## config.mk

```make
export PLATFORM = asap7
export DESIGN_NAME = rggen_backdoor_arbiter
export DESIGN_NICKNAME = d
export VERILOG_FILES = /design/src/rtl/rggen_backdoor_arbiter_pkg.sv /design/src/rtl/rggen_backdoor_rr_arbiter.sv /design/src/rtl/rggen_backdoor_arbiter.sv
export SDC_FILE = /design/constraint.sdc
export NUM_CORES = 1
export LEC_CHECK = 0
export BUFFER_PORTS_ARGS = -buffer_cell BUFx2_ASAP7_75t_R
export CAP_MARGIN = 10
export CORE_MARGIN = 0.75
export CORE_UTILIZATION = 30
export CORNER = BC
export CTS_CLUSTER_DIAMETER = 40
export DETAILED_ROUTE_END_ITERATION = 6
export SETUP_SLACK_MARGIN = 2.0
export SLEW_MARGIN = 20
export SYNTH_ARGS = -nofsm -noshare
export SYNTH_HDL_FRONTEND = slang
export SYNTH_SLANG_ARGS = --single-unit
```

## constraint.sdc

```tcl
# times in ps, capacitances in fF
create_clock -name i_clk -period 370 [get_ports i_clk]
set_input_delay 74 -clock i_clk [delete_from_list [all_inputs] [get_ports i_clk]]
set_output_delay 74 -clock i_clk [all_outputs]
set_load 5 [all_outputs]
```

## src/rtl/rggen_backdoor_arbiter_pkg.sv

```systemverilog
// rggen_backdoor_arbiter_pkg: state encoding and width helper shared by the backdoor arbiter files.
package rggen_backdoor_arbiter_pkg;
   localparam logic [1:0] ST_IDLE    = 2'd0;
   localparam logic [1:0] ST_ACCESS  = 2'd1;
   localparam logic [1:0] ST_PENDING = 2'd2;

   typedef enum logic [1:0] {
      IDLE    = ST_IDLE,
      ACCESS  = ST_ACCESS,
      PENDING = ST_PENDING
   } state_t;

   function automatic int clog2_min1(input int n);
      return (n <= 1) ? 1 : $clog2(n);
   endfunction
endpackage

```

## src/rtl/rggen_backdoor_rr_arbiter.sv

```systemverilog
// rggen_backdoor_rr_arbiter: combinational round-robin pick, searching upward from pointer with wrap.
module rggen_backdoor_rr_arbiter
   import rggen_backdoor_arbiter_pkg::*;
#(
   parameter int CHANNELS = 2,
   localparam int IW = clog2_min1(CHANNELS)
) (
   input  logic [CHANNELS-1:0] request,
   input  logic [IW-1:0]       pointer,
   output logic [CHANNELS-1:0] grant,
   output logic [IW-1:0]       index
);
   logic [IW-1:0] c;
   logic          hit;

   always_comb begin
      grant = '0;
      index = '0;
      hit   = 1'b0;
      c     = '0;
      for (int i = 0; i < CHANNELS; i++) begin
         c = IW'((int'(pointer) + i) % CHANNELS);
         if (!hit && request[c]) begin
            hit      = 1'b1;
            grant[c] = 1'b1;
            index    = c;
         end
      end
   end
endmodule

```

## src/rtl/rggen_backdoor_arbiter.sv

```systemverilog
// rggen_backdoor_arbiter: round-robin multi-channel backdoor access with frontdoor-collision retry.
// Define RGGEN_BACKDOOR_PENDING_TIMEOUT_EN to abort accesses stuck in PENDING for TIMEOUT_CYCLES.
module rggen_backdoor_arbiter
   import rggen_backdoor_arbiter_pkg::*;
#(
   parameter int DATA_WIDTH     = 32,
   parameter int CHANNELS       = 2,
   parameter int TIMEOUT_CYCLES = 256
) (
   input  logic                           i_clk,
   input  logic                           i_rst,
   input  logic                           i_frontdoor_valid,
   input  logic                           i_frontdoor_ready,
   input  logic [CHANNELS-1:0]            i_bd_valid,
   output logic [CHANNELS-1:0]            o_bd_ready,
   output logic                           o_bd_error,
   input  logic [CHANNELS*DATA_WIDTH-1:0] i_bd_read_mask,
   input  logic [CHANNELS*DATA_WIDTH-1:0] i_bd_write_mask,
   input  logic [CHANNELS*DATA_WIDTH-1:0] i_bd_write_data,
   output logic [DATA_WIDTH-1:0]          o_bd_read_data,
   output logic [DATA_WIDTH-1:0]          o_bd_value,
   output logic                           o_backdoor_valid,
   output logic                           o_pending_valid,
   output logic [DATA_WIDTH-1:0]          o_read_mask,
   output logic [DATA_WIDTH-1:0]          o_write_mask,
   output logic [DATA_WIDTH-1:0]          o_write_data,
   input  logic [DATA_WIDTH-1:0]          i_read_data,
   input  logic [DATA_WIDTH-1:0]          i_value
);
   localparam int IW = clog2_min1(CHANNELS);

   if (CHANNELS < 1 || TIMEOUT_CYCLES < 1) begin : g_bad_params
      $error("rggen_backdoor_arbiter: CHANNELS and TIMEOUT_CYCLES must be >= 1");
   end

   state_t              state;
   logic [IW-1:0]       pointer;
   logic [IW-1:0]       index;
   logic [IW-1:0]       pick;
   logic [CHANNELS-1:0] grant;
   logic                done;
   logic                abort;

   rggen_backdoor_rr_arbiter #(.CHANNELS(CHANNELS)) u_rr (
      .request (i_bd_valid),
      .pointer (pointer),
      .grant   (grant),
      .index   (pick)
   );

`ifdef RGGEN_BACKDOOR_PENDING_TIMEOUT_EN
   localparam int TW = $clog2(TIMEOUT_CYCLES + 1);
   logic [TW-1:0] count;

   always_ff @(posedge i_clk)
      if (i_rst || state != PENDING) count <= '0;
      else count <= count + 1'b1;

   // a frontdoor completion in the same cycle wins and leads to a normal retry
   assign abort = state == PENDING && !i_frontdoor_ready && count == TW'(TIMEOUT_CYCLES);
`else
   assign abort = 1'b0;
`endif

   assign done             = state == ACCESS && !i_frontdoor_valid;
   assign o_backdoor_valid = state != IDLE;
   assign o_pending_valid  = state == PENDING;
   assign o_bd_ready       = (done || abort) ? CHANNELS'(1) << index : '0;
   assign o_bd_error       = abort;
   assign o_bd_read_data   = done ? i_read_data : '0;
   assign o_bd_value       = i_value;

   always_ff @(posedge i_clk)
      if (i_rst) begin
         state        <= IDLE;
         pointer      <= '0;
         index        <= '0;
         o_read_mask  <= '0;
         o_write_mask <= '0;
         o_write_data <= '0;
      end else begin
         case (state)
            IDLE:
               if (|grant) begin
                  state        <= ACCESS;
                  index        <= pick;
                  pointer      <= (pick == IW'(CHANNELS - 1)) ? '0 : pick + 1'b1;
                  o_read_mask  <= i_bd_read_mask[pick*DATA_WIDTH +: DATA_WIDTH];
                  o_write_mask <= i_bd_write_mask[pick*DATA_WIDTH +: DATA_WIDTH];
                  o_write_data <= i_bd_write_data[pick*DATA_WIDTH +: DATA_WIDTH];
               end
            ACCESS:
               if (!i_frontdoor_valid) state <= IDLE;
               else if (!i_frontdoor_ready) state <= PENDING;
            PENDING:
               if (i_frontdoor_ready) state <= ACCESS;
               else if (abort) state <= IDLE;
            default: state <= IDLE;
         endcase
      end
endmodule

```

* Word level (Yosys, flattened, before mapping) *
Cells that the tools add are included.

storage, ports and cells
  flip-flop bits (word level) = 100
  input port bits = 262
  word-level logic and storage cells = 54
  output and inout port bits = 165

operators by class
  add/subtract/negate cells = 2
  $lt $le $gt $ge = 4
  shifts and indexed selects = 4
  mux-type cells = 21
  equality and inequality tests = 5
  reduce and logical (&&, ||, !) cells = 11
  bitwise gates (word level) = 1

operators with widths
  operator               count
  $shiftx A64 B7 Y32     3
  $mux W32               1
  $mux W2                7
  $mux W1                10
  $pmux W2 S3            1
  $logic_and A1 B1 Y1    4
  $lt A1 B2 Y1 const B   2
  $ne A2 B2 Y1 const B   2
  $ne A3 B3 Y1 const B   1
  $reduce_and A3 Y1      1
  $add A1 B1 Y1 const B  2
  $demux W1 S1           2
  $eq A2 B1 Y1 const B   1
  $eq A2 B2 Y1 const B   1
  $ge A1 B1 Y1 const B   2
  $logic_not A1 Y1       2
  $logic_not A2 Y1       1
  $or A2 B2 Y2           1
  $reduce_and A2 Y1      1
  $reduce_bool A2 Y1     1
  $reduce_or A2 Y1       1
  $shl A1 B1 Y2 const A  1

* Depth between registers and ports, before layout *
Gate-level depths: netlist of the first run.

  depth in word-level cells = 10
  gate-level depth with buffers = 8
  gate-level depth less buffers = 5

* By module *
From an unflattened synthesis of the first run, not the netlist that was laid out.

second synthesis, totals
  cells, all modules = 733
  area total of the unflattened synthesis = 86.824 µm²

by module, submodules not included
  module                     instances  sequential area each (µm²)  area each (µm²)  cells an instance
  rggen_backdoor_arbiter     1          29.160                      86.474           729
  rggen_backdoor_rr_arbiter  1          0.000                       0.350            4

* Worst setup path before layout of the first run *
OpenSTA, ideal clock, no wires.

  kind = input-to-output
  start = input i_frontdoor_valid
  end = output o_bd_read_data[0]
  stages = 4
  data arrival time = 154.4 ps
  buffers on the path = 1
  path slack = 141.6 ps
  required time = 296.0 ps
  path through = INVx1 > AND3x1 > BUFx2 > AND2x2

between the ends
  word-level cells in the longest chain between the ends = 3

ends and longest elaborated chain
  item                 RTL line                      RTL
  from (decl)          rggen_backdoor_arbiter.sv:12  input logic i_frontdoor_valid,
  $logic_not A1 Y1     n/a
  $logic_and A1 B1 Y1  rggen_backdoor_arbiter.sv:65  assign done = state == ACCESS && !i_frontdoor_valid;
  $mux W32             rggen_backdoor_arbiter.sv:70  assign o_bd_read_data = done ? i_read_data : '0;
  to (decl)            rggen_backdoor_arbiter.sv:20  output logic [DATA_WIDTH-1:0] o_bd_read_data,

No other way between the ends.

* Final worst setup path of the first run *
  start = register state[0]
  end = output o_bd_read_data[22]

between the ends
  word-level cells in the longest chain between the ends = 3

ends and longest elaborated chain
  item                    RTL line                      RTL
  from (decl)             rggen_backdoor_arbiter.sv:36  state_t state;
  from (signal assigned)  rggen_backdoor_arbiter.sv:75  state <= IDLE;
  from (signal assigned)  rggen_backdoor_arbiter.sv:85  state <= ACCESS;
  from (signal assigned)  rggen_backdoor_arbiter.sv:93  if (!i_frontdoor_valid) state <= IDLE;
  $eq A2 B1 Y1            rggen_backdoor_arbiter.sv:65
  $logic_and A1 B1 Y1     rggen_backdoor_arbiter.sv:65
  $mux W32                rggen_backdoor_arbiter.sv:70

No other way between the ends.

==> impl_results.html, run 1 <==
<table>
<tr><th>Metric</th><th>Value</th></tr>
<tr><th colspan="2">Outcome</th></tr>
<tr><td>Status</td><td>completed</td></tr>
<tr><th colspan="2">Critical path</th></tr>
<tr><td>Largest delay share family, worst path</td><td>buffers and inverters</td></tr>
<tr><td>FF-to-FF End</td><td>o_write_data[27]$_SDFFE_PP0P_</td></tr>
<tr><td>Crit start category</td><td>register</td></tr>
<tr><td>Worst setup endpoint</td><td>o_bd_read_data[22]</td></tr>
<tr><td>Signal arrival time at the worst endpoint</td><td>224 ps</td></tr>
<tr><td>Category of the most critical setup path</td><td>reg2out</td></tr>
<tr><td>CP bufs+invs</td><td>3</td></tr>
<tr><td>Source of the worst register-to-register timing path</td><td>state[1]$_SDFFE_PP0P_</td></tr>
<tr><td>Maximum fanout along the worst path</td><td>34</td></tr>
<tr><td>Type of destination of the critical path</td><td>output port</td></tr>
<tr><td>Startpoint of the most critical setup path</td><td>state[0]$_SDFFE_PP0P_</td></tr>
<tr><td>Slowest cell delay on critical path</td><td>51 ps</td></tr>
<tr><td>Critical-path cell list</td><td>INVx1 &gt; AND3x1 &gt; BUFx3 &gt; AND2x2 &gt; BUFx2</td></tr>
<tr><td>R2R Setup Slk</td><td>approximately 120 ps</td></tr>
<tr><td>Critical Path Stages</td><td>5</td></tr>
<tr><td>Path depth of the worst reg2reg path</td><td>5</td></tr>
<tr><td>Required time at the worst-slack endpoint</td><td>roughly 300 ps</td></tr>
<tr><td>Cell type of the slowest stage on the worst timing path</td><td>DFFHQNx1_ASAP7_75t_R</td></tr>
<tr><th colspan="2">CTS</th></tr>
<tr><td>Hold-fix buffers, CTS</td><td>0</td></tr>
<tr><td>Clk Latency, worst-skew pair</td><td>roughly 51 ps</td></tr>
<tr><td>Resized cells post-CTS</td><td>0</td></tr>
<tr><td>H-Tree Level Count</td><td>3</td></tr>
<tr><td>Setup Buffers After CTS</td><td>0</td></tr>
<tr><td>Buffer type at the clock tree root</td><td>BUFx4_ASAP7_75t_R</td></tr>
<tr><td>Clock tree from TritonCTS</td><td>done</td></tr>
<tr><td>Clk buf depth</td><td>2</td></tr>
<tr><td>Clock sinks</td><td>100</td></tr>
<tr><td>CTS clock-pin slew for the worst setup and hold paths</td><td>26 ps</td></tr>
<tr><td>Cts bufs inserted</td><td>9</td></tr>
<tr><th colspan="2">Synth</th></tr>
<tr><td>Synthesized netlist net count</td><td>slightly below 800</td></tr>
<tr><td>Per-instance average area after synthesis</td><td>around 0.14 um^2</td></tr>
<tr><td>Warnings, synthesis</td><td>1</td></tr>
<tr><td>Cell area after synthesis</td><td>~73 um^2</td></tr>
<tr><td>Synth area leaders</td><td>DFFHQNx1_ASAP7_75t_R, AO222x2_ASAP7_75t_R, AND2x2_ASAP7_75t_R</td></tr>
<tr><td>Number of cells produced by synthesis</td><td>roughly 530</td></tr>
<tr><td>Sequential fraction of the synthesis area</td><td>between 40% and 50%</td></tr>
<tr><td>Flop and latch count out of synthesis</td><td>100</td></tr>
<tr><td>Fraction of synthesized cell area taken by the top area cell type</td><td>40.2%</td></tr>
<tr><td>Post-synth cell types</td><td>18</td></tr>
<tr><td>Cell taking the most area after synthesis</td><td>DFFHQNx1_ASAP7_75t_R</td></tr>
<tr><th colspan="2">Routing</th></tr>
<tr><td>Count of unresolved DRC violations after routing</td><td>0</td></tr>
<tr><td>Number of nets with antenna violations after routing</td><td>0</td></tr>
<tr><td>Detailed-route vias per instance</td><td>6.70</td></tr>
<tr><td>Violation count after the first detailed-route iteration</td><td>133</td></tr>
<tr><td>Post-DR wirelength/cell</td><td>approximately 2.2 um</td></tr>
<tr><td>Initial DRT Pass Iterations</td><td>4</td></tr>
<tr><td>Routed via count</td><td>roughly 6400</td></tr>
<tr><td>Routed WL</td><td>2.09 mm</td></tr>
<tr><th colspan="2">Die</th></tr>
<tr><td>Die height</td><td>17.1 um</td></tr>
<tr><td>Core region area</td><td>roughly 240 um^2</td></tr>
<tr><td>DIE WIDTH</td><td>about 17 um</td></tr>
<tr><td>Die Footprint</td><td>between 200 and 300 um^2</td></tr>
<tr><td>Placement Rows</td><td>between 50 and 60</td></tr>
<tr><td>Initial standard-cell utilization of the core</td><td>approximately 30%</td></tr>
<tr><td>Io pins</td><td>427</td></tr>
<tr><th colspan="2">Min path</th></tr>
<tr><td>Min-delay src</td><td>i_rst</td></tr>
<tr><td>Path type of the worst min-delay path</td><td>in2reg</td></tr>
<tr><th colspan="2">Layout</th></tr>
<tr><td>Commonest non-fill, non-tap cells in the layout</td><td>BUFx2_ASAP7_75t_R, INVx1_ASAP7_75t_R, AND2x2_ASAP7_75t_R, DFFHQNx1_ASAP7_75t_R, AO222x2_ASAP7_75t_R</td></tr>
<tr><td>Area added between synthesis and finish</td><td>35.0%</td></tr>
<tr><td>Number of nets at the end of the flow</td><td>1093</td></tr>
<tr><td>Most frequent standard cell in the layout excluding fill and tap cells</td><td>BUFx2_ASAP7_75t_R</td></tr>
<tr><td>Number of fillers in the final layout</td><td>between 1000 and 1500</td></tr>
<tr><td>Number of antenna diodes</td><td>0</td></tr>
<tr><td>Fraction of final layout cells sized beyond drive strength 1</td><td>between 70% and 80%</td></tr>
<tr><td>Layout Utilization</td><td>41.1%</td></tr>
<tr><th colspan="2">Placed design</th></tr>
<tr><td>Number of I/O port buffers</td><td>361</td></tr>
<tr><td>Detail Placement HPWL</td><td>1.59 mm</td></tr>
<tr><td>Routability cong.</td><td>about 0.60</td></tr>
<tr><th colspan="2">Timing</th></tr>
<tr><td>Maximum frequency from static timing analysis</td><td>roughly 3400 MHz</td></tr>
<tr><td>Post-layout minimum cycle time</td><td>298 ps</td></tr>
<tr><td>Post-route setup TNS</td><td>0 ps</td></tr>
<tr><td>Clock Skews</td><td>about 5.0 ps</td></tr>
<tr><td>Final worst path period share</td><td>just over 80%</td></tr>
<tr><td>Hold violation total from the final report</td><td>0</td></tr>
<tr><td>Transition time at the pin with the least slew margin</td><td>between 100 and 150 ps</td></tr>
<tr><td>Number of failing setup endpoints in the final timing report</td><td>0</td></tr>
<tr><td>Max-slew headroom at the worst pin</td><td>between 50% and 60%</td></tr>
<tr><td>Max Transition Viols Final</td><td>0</td></tr>
<tr><td>Unrepaired setup endpoints after global routing</td><td>no</td></tr>
<tr><th colspan="2">Power and ir drop</th></tr>
<tr><td>Static leakage</td><td>approximately 60 nW</td></tr>
<tr><td>Power consumption</td><td>around 0.0011 W</td></tr>
<tr><td>Power density over cell area</td><td>~11000 nW/um^2</td></tr>
<tr><td>Maximum vdd drop</td><td>approximately 2.8 mV</td></tr>
<tr><th colspan="2">Global route</th></tr>
<tr><td>Global-route wire length before repair</td><td>between 3 and 4 mm</td></tr>
<tr><td>Maximum number of pins on one net before global-route repair</td><td>42</td></tr>
<tr><td>Remaining Overflow, GRT</td><td>0</td></tr>
<tr><td>Vias in the first global route</td><td>just under 6000</td></tr>
<tr><td>Overall track demand over capacity in global routing</td><td>roughly 8%</td></tr>
<tr><th colspan="2">Run</th></tr>
<tr><td>Number of max-cap violations</td><td>0</td></tr>
</table>
==> cell families after synthesis <==
| kind of cell | synth area share [%] |
|---|---|
| buffers and inverters | 16.2 |
| AND/OR/NAND/NOR | 19.1 |
| AO/OA/AOI/OAI | 24.5 |
| flip-flops | 40.2 |
| other | 0.0602 |
==> synth_stat cells (all sizes together) <==
library cell  count
TIELO             1
AOI21             1
AND2            133
INV             106
OA211             3
AO222            96
BUF              79
DFFHQN          100
OA21              4
AO21              1
NOR2              1
AND3              4
==> flip-flops by register name (all words and copies together), names as in the netlist <==
| register | count |
|---|---|
| pointer | 1 |
| index | 1 |
| o_read_mask | 32 |
| state | 2 |
| o_write_data | 32 |
| o_write_mask | 32 |
==> metrics by stage <==
stage | setup WS (ps) | instance area [um^2] | hold WS (ps) | instances
after floorplan | 142 | 72.6 | 47.0 | 529
after CTS | 79.0 | 98.0 | 29.4 | 950
after detailed placement | 107 | 96.3 | 49.3 | 934
final | 71.7 | 98.0 | 31.7 | 950
after global routing | 67.8 | 98.0 | 29.5 | 950
after global placement | 109 | 96.3 | 50.1 | 934
==> worst reg2reg max path, stage delays in order (launching register included) <==
cell	delay, ps
DFFHQNx1_ASAP7_75t_R	53
AND2x4_ASAP7_75t_R	24
OA211x2_ASAP7_75t_R	45
BUFx3_ASAP7_75t_R	51
AO222x2_ASAP7_75t_R	61
AND2x2_ASAP7_75t_R	15
==> how the worst min path moves through the flow <==
stage                                 endpoint  slack [ps]  cells past startpoint
final                     pointer$_SDFFE_PP0P_          32                      2
after global routing      pointer$_SDFFE_PP0P_          30                      2
after CTS                 pointer$_SDFFE_PP0P_          29                      2
after detailed placement  pointer$_SDFFE_PP0P_          49                      3
after global placement    pointer$_SDFFE_PP0P_          50                      3
after floorplan           pointer$_SDFFE_PP0P_          47                      3
==> power by group <==
| group | internal (W) | switching, W | total [W] |
|---|---|---|---|
| Combinational | 0.000200 | 0.000193 | 0.000393 |
| Sequential | 0.000456 | 0.0000112 | 0.000468 |
| Clock | 0.0000922 | 0.000146 | 0.000238 |
==> layout make-up <==
| cell class | instances | area (um^2) | share of cell area (%) |
|---|---|---|---|
| Sequential cell | 100 | 29.2 | 29.8 |
| Clock buffer | 12 | 1.30 | 1.32 |
| Tie cell | 1 | 0.0437 | 0.0446 |
| Clock inverter | 4 | 0.394 | 0.402 |
| Inverter | 106 | 4.68 | 4.78 |
| Multi-Input combinational cell | 243 | 31.7 | 32.3 |
| Timing Repair Buffer | 370 | 27.5 | 28.0 |
| Tap cell | 114 | 3.32 | 3.39 |
==> metal layers <==
metal,routed length [um],global-route usage (%),vias to the layer above
M5,197,3.93,8
M4,321,5.74,263
M6,1,0.0884,0
M2,801,18.5,3154
M3,772,12.9,537
M7,0,0,-
M1,-,-,2407
(Power assumes the default switching activity.)
==> run 2, diff against run 1 <==
clock period = 285 ps   (was 370 ps; I/O delays follow)
==> impl_results.html, run 2 (synthesis gave the netlist of run 1 again) <==
<table>
<tr><th>Metric</th><th>Value</th></tr>
<tr><th colspan="2">Outcome</th></tr>
<tr><td>Status</td><td>completed (unchanged)</td></tr>
<tr><th colspan="2">Critical path</th></tr>
<tr><td>Signal arrival time at the worst endpoint</td><td>217 ps (was 224 ps)</td></tr>
<tr><td>Crit start category</td><td>register (unchanged)</td></tr>
<tr><td>Required time at the worst-slack endpoint</td><td>228 ps (was 296 ps)</td></tr>
<tr><td>Path depth of the worst reg2reg path</td><td>6 (was 5)</td></tr>
<tr><td>Type of destination of the critical path</td><td>output port (unchanged)</td></tr>
<tr><td>Critical Path Stages</td><td>5 (unchanged)</td></tr>
<tr><td>Maximum fanout along the worst path</td><td>34 (unchanged)</td></tr>
<tr><td>CP bufs+invs</td><td>3 (unchanged)</td></tr>
<tr><td>Critical-path cell list</td><td>INVx1 &gt; AND3x1 &gt; BUFx4f &gt; AND2x2 &gt; BUFx2 (was INVx1 &gt; AND3x1 &gt; BUFx3 &gt; AND2x2 &gt; BUFx2)</td></tr>
<tr><td>Largest delay share family, worst path</td><td>buffers and inverters (unchanged)</td></tr>
<tr><td>Cell type of the slowest stage on the worst timing path</td><td>DFFHQNx1_ASAP7_75t_R (unchanged)</td></tr>
<tr><td>Slowest cell delay on critical path</td><td>50 ps (was 51 ps)</td></tr>
<tr><td>Category of the most critical setup path</td><td>reg2out (unchanged)</td></tr>
<tr><th colspan="2">Die</th></tr>
<tr><td>DIE WIDTH</td><td>17.1 um (unchanged)</td></tr>
<tr><td>Initial standard-cell utilization of the core</td><td>30.4% (unchanged)</td></tr>
<tr><td>Die height</td><td>17.1 um (unchanged)</td></tr>
<tr><td>Die Footprint</td><td>291 um^2 (unchanged)</td></tr>
<tr><td>Io pins</td><td>427 (unchanged)</td></tr>
<tr><td>Placement Rows</td><td>57 (unchanged)</td></tr>
<tr><td>Core region area</td><td>239 um^2 (unchanged)</td></tr>
<tr><th colspan="2">Routing</th></tr>
<tr><td>Post-DR wirelength/cell</td><td>2.20 um (about the same)</td></tr>
<tr><td>M2 wire length</td><td>796 um (was 801 um)</td></tr>
<tr><td>Violation count after the first detailed-route iteration</td><td>109 (was 133)</td></tr>
<tr><td>M4 WL post-DR</td><td>296 um (was 321 um)</td></tr>
<tr><td>Initial DRT Pass Iterations</td><td>3 (was 4)</td></tr>
<tr><td>Count of unresolved DRC violations after routing</td><td>0 (unchanged)</td></tr>
<tr><td>Number of nets with antenna violations after routing</td><td>0 (unchanged)</td></tr>
<tr><td>Routed via count</td><td>6325 (was 6369)</td></tr>
<tr><td>Routed WL</td><td>2.09 mm (about the same)</td></tr>
<tr><td>Detailed-route vias per instance</td><td>6.64 (was 6.70)</td></tr>
<tr><td>Routed length on M3</td><td>786 um (was 772 um)</td></tr>
<tr><th colspan="2">Power and ir drop</th></tr>
<tr><td>Power consumption</td><td>0.00146 W (was 0.00110 W)</td></tr>
<tr><td>Maximum vdd drop</td><td>2.87 mV (was 2.78 mV)</td></tr>
<tr><td>Static leakage</td><td>61.5 nW (was 61.0 nW)</td></tr>
<tr><td>Power density over cell area</td><td>14900 nW/um^2 (was 11200 nW/um^2)</td></tr>
<tr><th colspan="2">Timing</th></tr>
<tr><td>Hold slack final</td><td>14.7 ps (was 31.7 ps)</td></tr>
<tr><td>Maximum frequency from static timing analysis</td><td>approximately 3600 MHz</td></tr>
<tr><td>Transition time at the pin with the least slew margin</td><td>145 ps (was 146 ps)</td></tr>
<tr><td>Unrepaired setup endpoints after global routing</td><td>no (unchanged)</td></tr>
<tr><td>Hold violation total from the final report</td><td>0 (unchanged)</td></tr>
<tr><td>Final worst path period share</td><td>a little over nine tenths</td></tr>
<tr><td>Worst path setup slack after routing</td><td>10.7 ps (was 71.7 ps)</td></tr>
<tr><td>Clock Skews</td><td>5.76 ps (was 5.02 ps)</td></tr>
<tr><td>Max Transition Viols Final</td><td>0 (unchanged)</td></tr>
<tr><td>Post-layout minimum cycle time</td><td>around 270 ps</td></tr>
<tr><td>Max-slew headroom at the worst pin</td><td>54.8% (was 54.3%)</td></tr>
<tr><td>Post-route setup TNS</td><td>0 ps (unchanged)</td></tr>
<tr><td>Number of failing setup endpoints in the final timing report</td><td>0 (unchanged)</td></tr>
<tr><th colspan="2">Placed design</th></tr>
<tr><td>Routability cong.</td><td>0.629 (was 0.601)</td></tr>
<tr><td>Detail Placement HPWL</td><td>1.56 mm (was 1.59 mm)</td></tr>
<tr><td>Setup slack after placement</td><td>56.8 ps (was 107 ps)</td></tr>
<tr><td>Number of I/O port buffers</td><td>361 (unchanged)</td></tr>
<tr><td>Cell area after placement</td><td>96.5 um^2 (was 96.3 um^2)</td></tr>
<tr><th colspan="2">CTS</th></tr>
<tr><td>CTS clock-pin slew for the worst setup and hold paths</td><td>28 ps (was 26 ps)</td></tr>
<tr><td>Clk buf depth</td><td>2 (unchanged)</td></tr>
<tr><td>Hold-fix buffers, CTS</td><td>0 (unchanged)</td></tr>
<tr><td>Clock sinks</td><td>100 (unchanged)</td></tr>
<tr><td>Cts bufs inserted</td><td>9 (unchanged)</td></tr>
<tr><td>Clk Latency, worst-skew pair</td><td>52 ps (was 51 ps)</td></tr>
<tr><td>Clock tree from TritonCTS</td><td>done (unchanged)</td></tr>
<tr><td>H-Tree Level Count</td><td>3 (unchanged)</td></tr>
<tr><td>Buffer type at the clock tree root</td><td>BUFx4_ASAP7_75t_R (unchanged)</td></tr>
<tr><th colspan="2">Layout</th></tr>
<tr><td>Commonest non-fill, non-tap cells in the layout</td><td>BUFx2_ASAP7_75t_R, INVx1_ASAP7_75t_R, AND2x2_ASAP7_75t_R, DFFHQNx1_ASAP7_75t_R, AO222x2_ASAP7_75t_R (unchanged)</td></tr>
<tr><td>Area added between synthesis and finish</td><td>35.7% (was 35.0%)</td></tr>
<tr><td>Number of nets at the end of the flow</td><td>1095 (was 1093)</td></tr>
<tr><td>Multi-input logic area</td><td>31.7 um^2 (unchanged)</td></tr>
<tr><td>Reg area</td><td>29.2 um^2 (unchanged)</td></tr>
<tr><td>Number of fillers in the final layout</td><td>1189 (was 1192)</td></tr>
<tr><td>Largest registers in the final layout</td><td>o_read_mask (32), o_write_data (32), o_write_mask (32) (unchanged)</td></tr>
<tr><td>Number of antenna diodes</td><td>0 (unchanged)</td></tr>
<tr><td>Most frequent standard cell in the layout excluding fill and tap cells</td><td>BUFx2_ASAP7_75t_R (unchanged)</td></tr>
<tr><td>Fraction of final layout cells sized beyond drive strength 1</td><td>74.8% (about the same)</td></tr>
<tr><td>Area of all placed cells without fillers</td><td>98.5 um^2 (was 98.0 um^2)</td></tr>
<tr><th colspan="2">Global route</th></tr>
<tr><td>Maximum number of pins on one net before global-route repair</td><td>77 (was 42)</td></tr>
<tr><td>Remaining Overflow, GRT</td><td>0 (unchanged)</td></tr>
<tr><td>Vias in the first global route</td><td>5962 (was 5849)</td></tr>
<tr><td>Global-route wire length before repair</td><td>3.06 mm (was 3.05 mm)</td></tr>
<tr><td>Overall track demand over capacity in global routing</td><td>8.27% (was 8.23%)</td></tr>
<tr><th colspan="2">Run</th></tr>
<tr><td>Number of max-cap violations</td><td>0 (unchanged)</td></tr>
<tr><th colspan="2">Min path</th></tr>
<tr><td>Path type of the worst min-delay path</td><td>in2reg (unchanged)</td></tr>
<tr><td>Hold Path Depth</td><td>2 (unchanged)</td></tr>
</table>
-- run 2: what timing repair did --
action	CTS	global route
endpoints found under the hold margin	0	0
setup endpoints to repair	0	27
setup buffers	0	1
resized for setup	0	1
-- run 2: power breakdown --
part	switching [W]	internal [W]	total (W)	leakage, nW
Combinational	0.000251	0.000261	0.000512	43.7
Sequential	0.0000145	0.000592	0.000607	16.2
Clock	0.000199	0.000145	0.000344	1.62
Total	0.000465	0.000999	0.00146	61.5
-- run 2: final cells by class --
type	count	area share, %
multi-input cells	243	32.1
flip-flops and latches	100	29.6
repair buffers	372	28.1
inverters	106	4.75
well taps	114	3.37
clock buffers	12	1.52
clock inverters	4	0.473
tie cells	1	0.0444
-- run 2: worst reg2reg max path, stage delays in order (launching register included) --
cell and delay, ps:
DFFHQNx1_ASAP7_75t_R 53, AND2x4_ASAP7_75t_R 19, INVx3_ASAP7_75t_R 5, AO21x2_ASAP7_75t_R 20, BUFx6f_ASAP7_75t_R 17, AO222x2_ASAP7_75t_R 100, AND2x2_ASAP7_75t_R 15
-- run 2: final timing paths --
path                              start                       endpoint  slack [ps]
setup reg to reg  state[1]$_SDFFE_PP0P_  o_write_mask[11]$_SDFFE_PP0P_          53
hold / removal                    i_rst           pointer$_SDFFE_PP0P_          15
setup / recovery  state[0]$_SDFFE_PP0P_             o_bd_read_data[19]          11
hold reg to reg    pointer$_SDFFE_PP0P_           pointer$_SDFFE_PP0P_          54
-- run 2: per-stage QoR --
step           cells  utilization (%)
5_1_grt          952             41.3
3_3_place_gp     935             40.4
6_report         952             41.3
3_5_place_dp     935             40.4
2_1_floorplan    529                -
4_1_cts          951             41.3
-- run 2: per-layer routing --
layer,up-vias,GRT usage [%],share of wire (%)
M4,269,4.71,14
M5,8,4.56,10
M6,0,0.0884,0.048
M2,3083,18.7,38
M1,2411,-,-
M7,-,0,0
M3,554,13.3,38
==> run 3, diff against run 2 <==
--- a/config.mk
+++ b/config.mk
@@ -7,5 +7,4 @@
 export LEC_CHECK = 0
 export BUFFER_PORTS_ARGS = -buffer_cell BUFx2_ASAP7_75t_R
-export CAP_MARGIN = 10
 export CORE_MARGIN = 0.75
 export CORE_UTILIZATION = 30
==> constraint.sdc (replaced) <==
# times in ps, capacitances in fF
create_clock -name i_clk -period 285 [get_ports i_clk]
set_input_delay 28.5 -clock i_clk [delete_from_list [all_inputs] [get_ports i_clk]]
set_output_delay 28.5 -clock i_clk [all_outputs]
set_load 5 [all_outputs]
==> impl_results.html, run 3 (synthesis gave the netlist of run 1 again) <==
<table>
<tr><th>Metric</th><th>Value</th></tr>
<tr><th colspan="2">Outcome</th></tr>
<tr><td>Status</td><td>completed (unchanged)</td></tr>
<tr><th colspan="2">Timing</th></tr>
<tr><td>Unrepaired setup endpoints after global routing</td><td>no (unchanged)</td></tr>
<tr><td>Post-route setup TNS</td><td>0 ps (unchanged)</td></tr>
<tr><td>Max Transition Viols Final</td><td>0 (unchanged)</td></tr>
<tr><td>Max-slew headroom at the worst pin</td><td>40.5% (was 54.8%)</td></tr>
<tr><td>Number of failing setup endpoints in the final timing report</td><td>0 (unchanged)</td></tr>
<tr><td>Transition time at the pin with the least slew margin</td><td>190 ps (was 145 ps)</td></tr>
<tr><td>Post-layout minimum cycle time</td><td>251 ps (was 274 ps)</td></tr>
<tr><td>Maximum frequency from static timing analysis</td><td>3980 MHz (was 3650 MHz)</td></tr>
<tr><td>Final worst path period share</td><td>88.2% (was 96.2%)</td></tr>
<tr><td>Hold violation total from the final report</td><td>0 (unchanged)</td></tr>
<tr><td>Clock Skews</td><td>2.59 ps (was 5.76 ps)</td></tr>
<tr><th colspan="2">CTS</th></tr>
<tr><td>Setup Buffers After CTS</td><td>0 (unchanged)</td></tr>
<tr><td>CTS clock-pin slew for the worst setup and hold paths</td><td>24 ps (was 28 ps)</td></tr>
<tr><td>H-Tree Level Count</td><td>3 (unchanged)</td></tr>
<tr><td>Cts bufs inserted</td><td>9 (unchanged)</td></tr>
<tr><td>Clk buf depth</td><td>2 (unchanged)</td></tr>
<tr><td>Buffer type at the clock tree root</td><td>BUFx4_ASAP7_75t_R (unchanged)</td></tr>
<tr><td>Clk Latency, worst-skew pair</td><td>49 ps (was 52 ps)</td></tr>
<tr><td>Clock sinks</td><td>100 (unchanged)</td></tr>
<tr><td>Clock tree from TritonCTS</td><td>done (unchanged)</td></tr>
<tr><th colspan="2">Global route</th></tr>
<tr><td>Remaining Overflow, GRT</td><td>0 (unchanged)</td></tr>
<tr><td>Global routing's busiest layer</td><td>M2 (unchanged)</td></tr>
<tr><td>Global-route wire length before repair</td><td>3.11 mm (was 3.06 mm)</td></tr>
<tr><td>Vias in the first global route</td><td>6006 (was 5962)</td></tr>
<tr><td>Maximum number of pins on one net before global-route repair</td><td>98 (was 77)</td></tr>
<tr><td>Fraction of M2 tracks used by global routing</td><td>19.5% (was 18.7%)</td></tr>
<tr><td>M4 track demand over resource</td><td>4.89% (was 4.71%)</td></tr>
<tr><td>Overall track demand over capacity in global routing</td><td>8.47% (was 8.27%)</td></tr>
<tr><td>GR M3 Demand/Resource</td><td>13.9% (was 13.3%)</td></tr>
<tr><th colspan="2">Power and ir drop</th></tr>
<tr><td>Power consumption</td><td>0.00146 W (about the same)</td></tr>
<tr><td>Internal Dissipation</td><td>0.00101 W (was 0.000999 W)</td></tr>
<tr><td>Power density over cell area</td><td>14800 nW/um^2 (was 14900 nW/um^2)</td></tr>
<tr><td>Proportion of power drawn by flip-flops and latches</td><td>41.5% (about the same)</td></tr>
<tr><td>Maximum vdd drop</td><td>4.15 mV (was 2.87 mV)</td></tr>
<tr><td>Net switching power</td><td>0.000457 W (was 0.000465 W)</td></tr>
<tr><td>Switching power share of the total</td><td>31.2% (was 31.7%)</td></tr>
<tr><td>Static leakage</td><td>61.6 nW (was 61.5 nW)</td></tr>
<tr><td>Clk network pwr share</td><td>23.3% (was 23.5%)</td></tr>
<tr><td>Comb pwr share</td><td>35.3% (was 35.0%)</td></tr>
<tr><th colspan="2">Layout</th></tr>
<tr><td>Largest registers in the final layout</td><td>o_read_mask (32), o_write_data (32), o_write_mask (32) (unchanged)</td></tr>
<tr><td>Reg area</td><td>29.2 um^2 (unchanged)</td></tr>
<tr><td>Fraction of final layout cells sized beyond drive strength 1</td><td>74.9% (was 74.8%)</td></tr>
<tr><td>Multi-input logic area</td><td>31.7 um^2 (unchanged)</td></tr>
<tr><td>Area added between synthesis and finish</td><td>36.0% (was 35.7%)</td></tr>
<tr><td>Non-filler cells in the finished layout</td><td>955 (was 952)</td></tr>
<tr><td>Number of antenna diodes</td><td>0 (unchanged)</td></tr>
<tr><td>Most frequent standard cell in the layout excluding fill and tap cells</td><td>BUFx2_ASAP7_75t_R (unchanged)</td></tr>
<tr><td>Commonest non-fill, non-tap cells in the layout</td><td>BUFx2_ASAP7_75t_R, INVx1_ASAP7_75t_R, AND2x2_ASAP7_75t_R, DFFHQNx1_ASAP7_75t_R, AO222x2_ASAP7_75t_R (unchanged)</td></tr>
<tr><td>Number of fillers in the final layout</td><td>1160 (was 1189)</td></tr>
<tr><td>Number of nets at the end of the flow</td><td>1098 (was 1095)</td></tr>
<tr><th colspan="2">Die</th></tr>
<tr><td>Initial standard-cell utilization of the core</td><td>30.4% (unchanged)</td></tr>
<tr><td>DIE WIDTH</td><td>17.1 um (unchanged)</td></tr>
<tr><td>Io pins</td><td>427 (unchanged)</td></tr>
<tr><td>Placement Rows</td><td>57 (unchanged)</td></tr>
<tr><td>Die height</td><td>17.1 um (unchanged)</td></tr>
<tr><td>Die Footprint</td><td>291 um^2 (unchanged)</td></tr>
<tr><td>Core region area</td><td>239 um^2 (unchanged)</td></tr>
<tr><th colspan="2">Critical path</th></tr>
<tr><td>Category of the most critical setup path</td><td>reg2reg (was reg2out)</td></tr>
<tr><td>Maximum fanout along the worst path</td><td>97 (was 34)</td></tr>
<tr><td>Type of destination of the critical path</td><td>register (was output port)</td></tr>
<tr><td>Path depth of the worst reg2reg path</td><td>5 (was 6)</td></tr>
<tr><td>Crit start category</td><td>register (unchanged)</td></tr>
<tr><td>Signal arrival time at the worst endpoint</td><td>301 ps (was 217 ps)</td></tr>
<tr><td>Required time at the worst-slack endpoint</td><td>334 ps (was 228 ps)</td></tr>
<tr><th colspan="2">Min path</th></tr>
<tr><td>Path type of the worst min-delay path</td><td>in2reg (unchanged)</td></tr>
<tr><td>Hold Path Depth</td><td>3 (was 2)</td></tr>
<tr><th colspan="2">Routing</th></tr>
<tr><td>Initial DRT Pass Iterations</td><td>4 (was 3)</td></tr>
<tr><td>Post-DR wirelength/cell</td><td>2.21 um (was 2.20 um)</td></tr>
<tr><td>Routed via count</td><td>6365 (was 6325)</td></tr>
<tr><td>Count of unresolved DRC violations after routing</td><td>0 (unchanged)</td></tr>
<tr><td>Detailed-route vias per instance</td><td>6.66 (was 6.64)</td></tr>
<tr><td>Number of nets with antenna violations after routing</td><td>0 (unchanged)</td></tr>
<tr><td>Violation count after the first detailed-route iteration</td><td>156 (was 109)</td></tr>
<tr><td>Routed WL</td><td>2.11 mm (was 2.09 mm)</td></tr>
<tr><th colspan="2">Placed design</th></tr>
<tr><td>Routability cong.</td><td>0.606 (was 0.629)</td></tr>
<tr><td>Number of I/O port buffers</td><td>361 (unchanged)</td></tr>
<tr><td>Detail Placement HPWL</td><td>1.59 mm (was 1.56 mm)</td></tr>
<tr><td>Count of placed standard cells including taps</td><td>937 (was 935)</td></tr>
<tr><th colspan="2">Run</th></tr>
<tr><td>Number of max-cap violations</td><td>0 (unchanged)</td></tr>
</table>
-- run 3: changes by cell type in the layout (fill, tap and decap cells not counted) --
cell	previous run	this run
INVx6_ASAP7_75t_R	4	1
BUFx12_ASAP7_75t_R	2	0
INVx5_ASAP7_75t_R	0	2
BUFx4f_ASAP7_75t_R	2	1
BUFx3_ASAP7_75t_R	3	5
BUFx24_ASAP7_75t_R	0	1
BUFx2_ASAP7_75t_R	361	365
-- run 3: final cells by class --
class	count	area share, %
clock buffer	13	1.64
clock inverter	3	0.325
inverter	106	4.74
multi-input combinational	243	32.1
sequential	100	29.5
tap	114	3.37
tie	1	0.0443
timing repair buffer	375	28.3
-- run 3: path summary, 6_finish.rpt --
kind,slack [ps],from,to
max,34,state[1]$_SDFFE_PP0P_,o_write_mask[13]$_SDFFE_PP0P_
min,5,i_bd_write_data[23],o_write_data[23]$_SDFFE_PP0P_
max reg2reg,34,state[1]$_SDFFE_PP0P_,o_write_mask[13]$_SDFFE_PP0P_
min reg2reg,56,pointer$_SDFFE_PP0P_,pointer$_SDFFE_PP0P_
-- run 3: power by group through the flow --
| stage | sequential (W) | clock (W) | combinational [W] |
|---|---|---|---|
| floorplan | 0.000626 | 0 | 0.000405 |
| global placement | 0.000627 | 0 | 0.000515 |
| detailed placement | 0.000627 | 0 | 0.000515 |
| CTS | 0.000607 | 0.000351 | 0.000517 |
| global route | 0.000609 | 0.000364 | 0.000537 |
| finish | 0.000607 | 0.000341 | 0.000516 |
-- run 3: worst max-delay path, cell delays in order (launching register included) --
cell and delay [ps]:
DFFHQNx1_ASAP7_75t_R 50, AND2x4_ASAP7_75t_R 22, OA211x2_ASAP7_75t_R 26, BUFx6f_ASAP7_75t_R 24, AO222x2_ASAP7_75t_R 56, AND2x2_ASAP7_75t_R 15
-- run 3: routing by layer --
metal	wire (um)	vias up
M2	799	3122
M6	1	0
M5	180	8
M4	293	272
M1	-	2417
M7	0	-
M3	838	546
-- run 3: repair_timing --
action | CTS | global route
hold buffers | 2 | 0
gates resized for setup | 0 | 0
endpoints found under the hold margin | 1 | 0
setup endpoints to repair | 0 | 0
-- run 3: per-stage QoR --
| stage | instance area, um^2 | setup slack [ps] | hold slack [ps] | util [%] |
|---|---|---|---|---|
| floorplan | 72.6 | 97.9 | 24.9 | - |
| global placement | 96.6 | 69.9 | 40.9 | 40.5 |
| detailed placement | 96.6 | 68.0 | 40.9 | 40.5 |
| CTS | 98.7 | 40.5 | 3.04 | 41.4 |
| global route | 98.7 | 24.0 | 1.79 | 41.4 |
| finish | 98.7 | 33.7 | 5.50 | 41.4 |
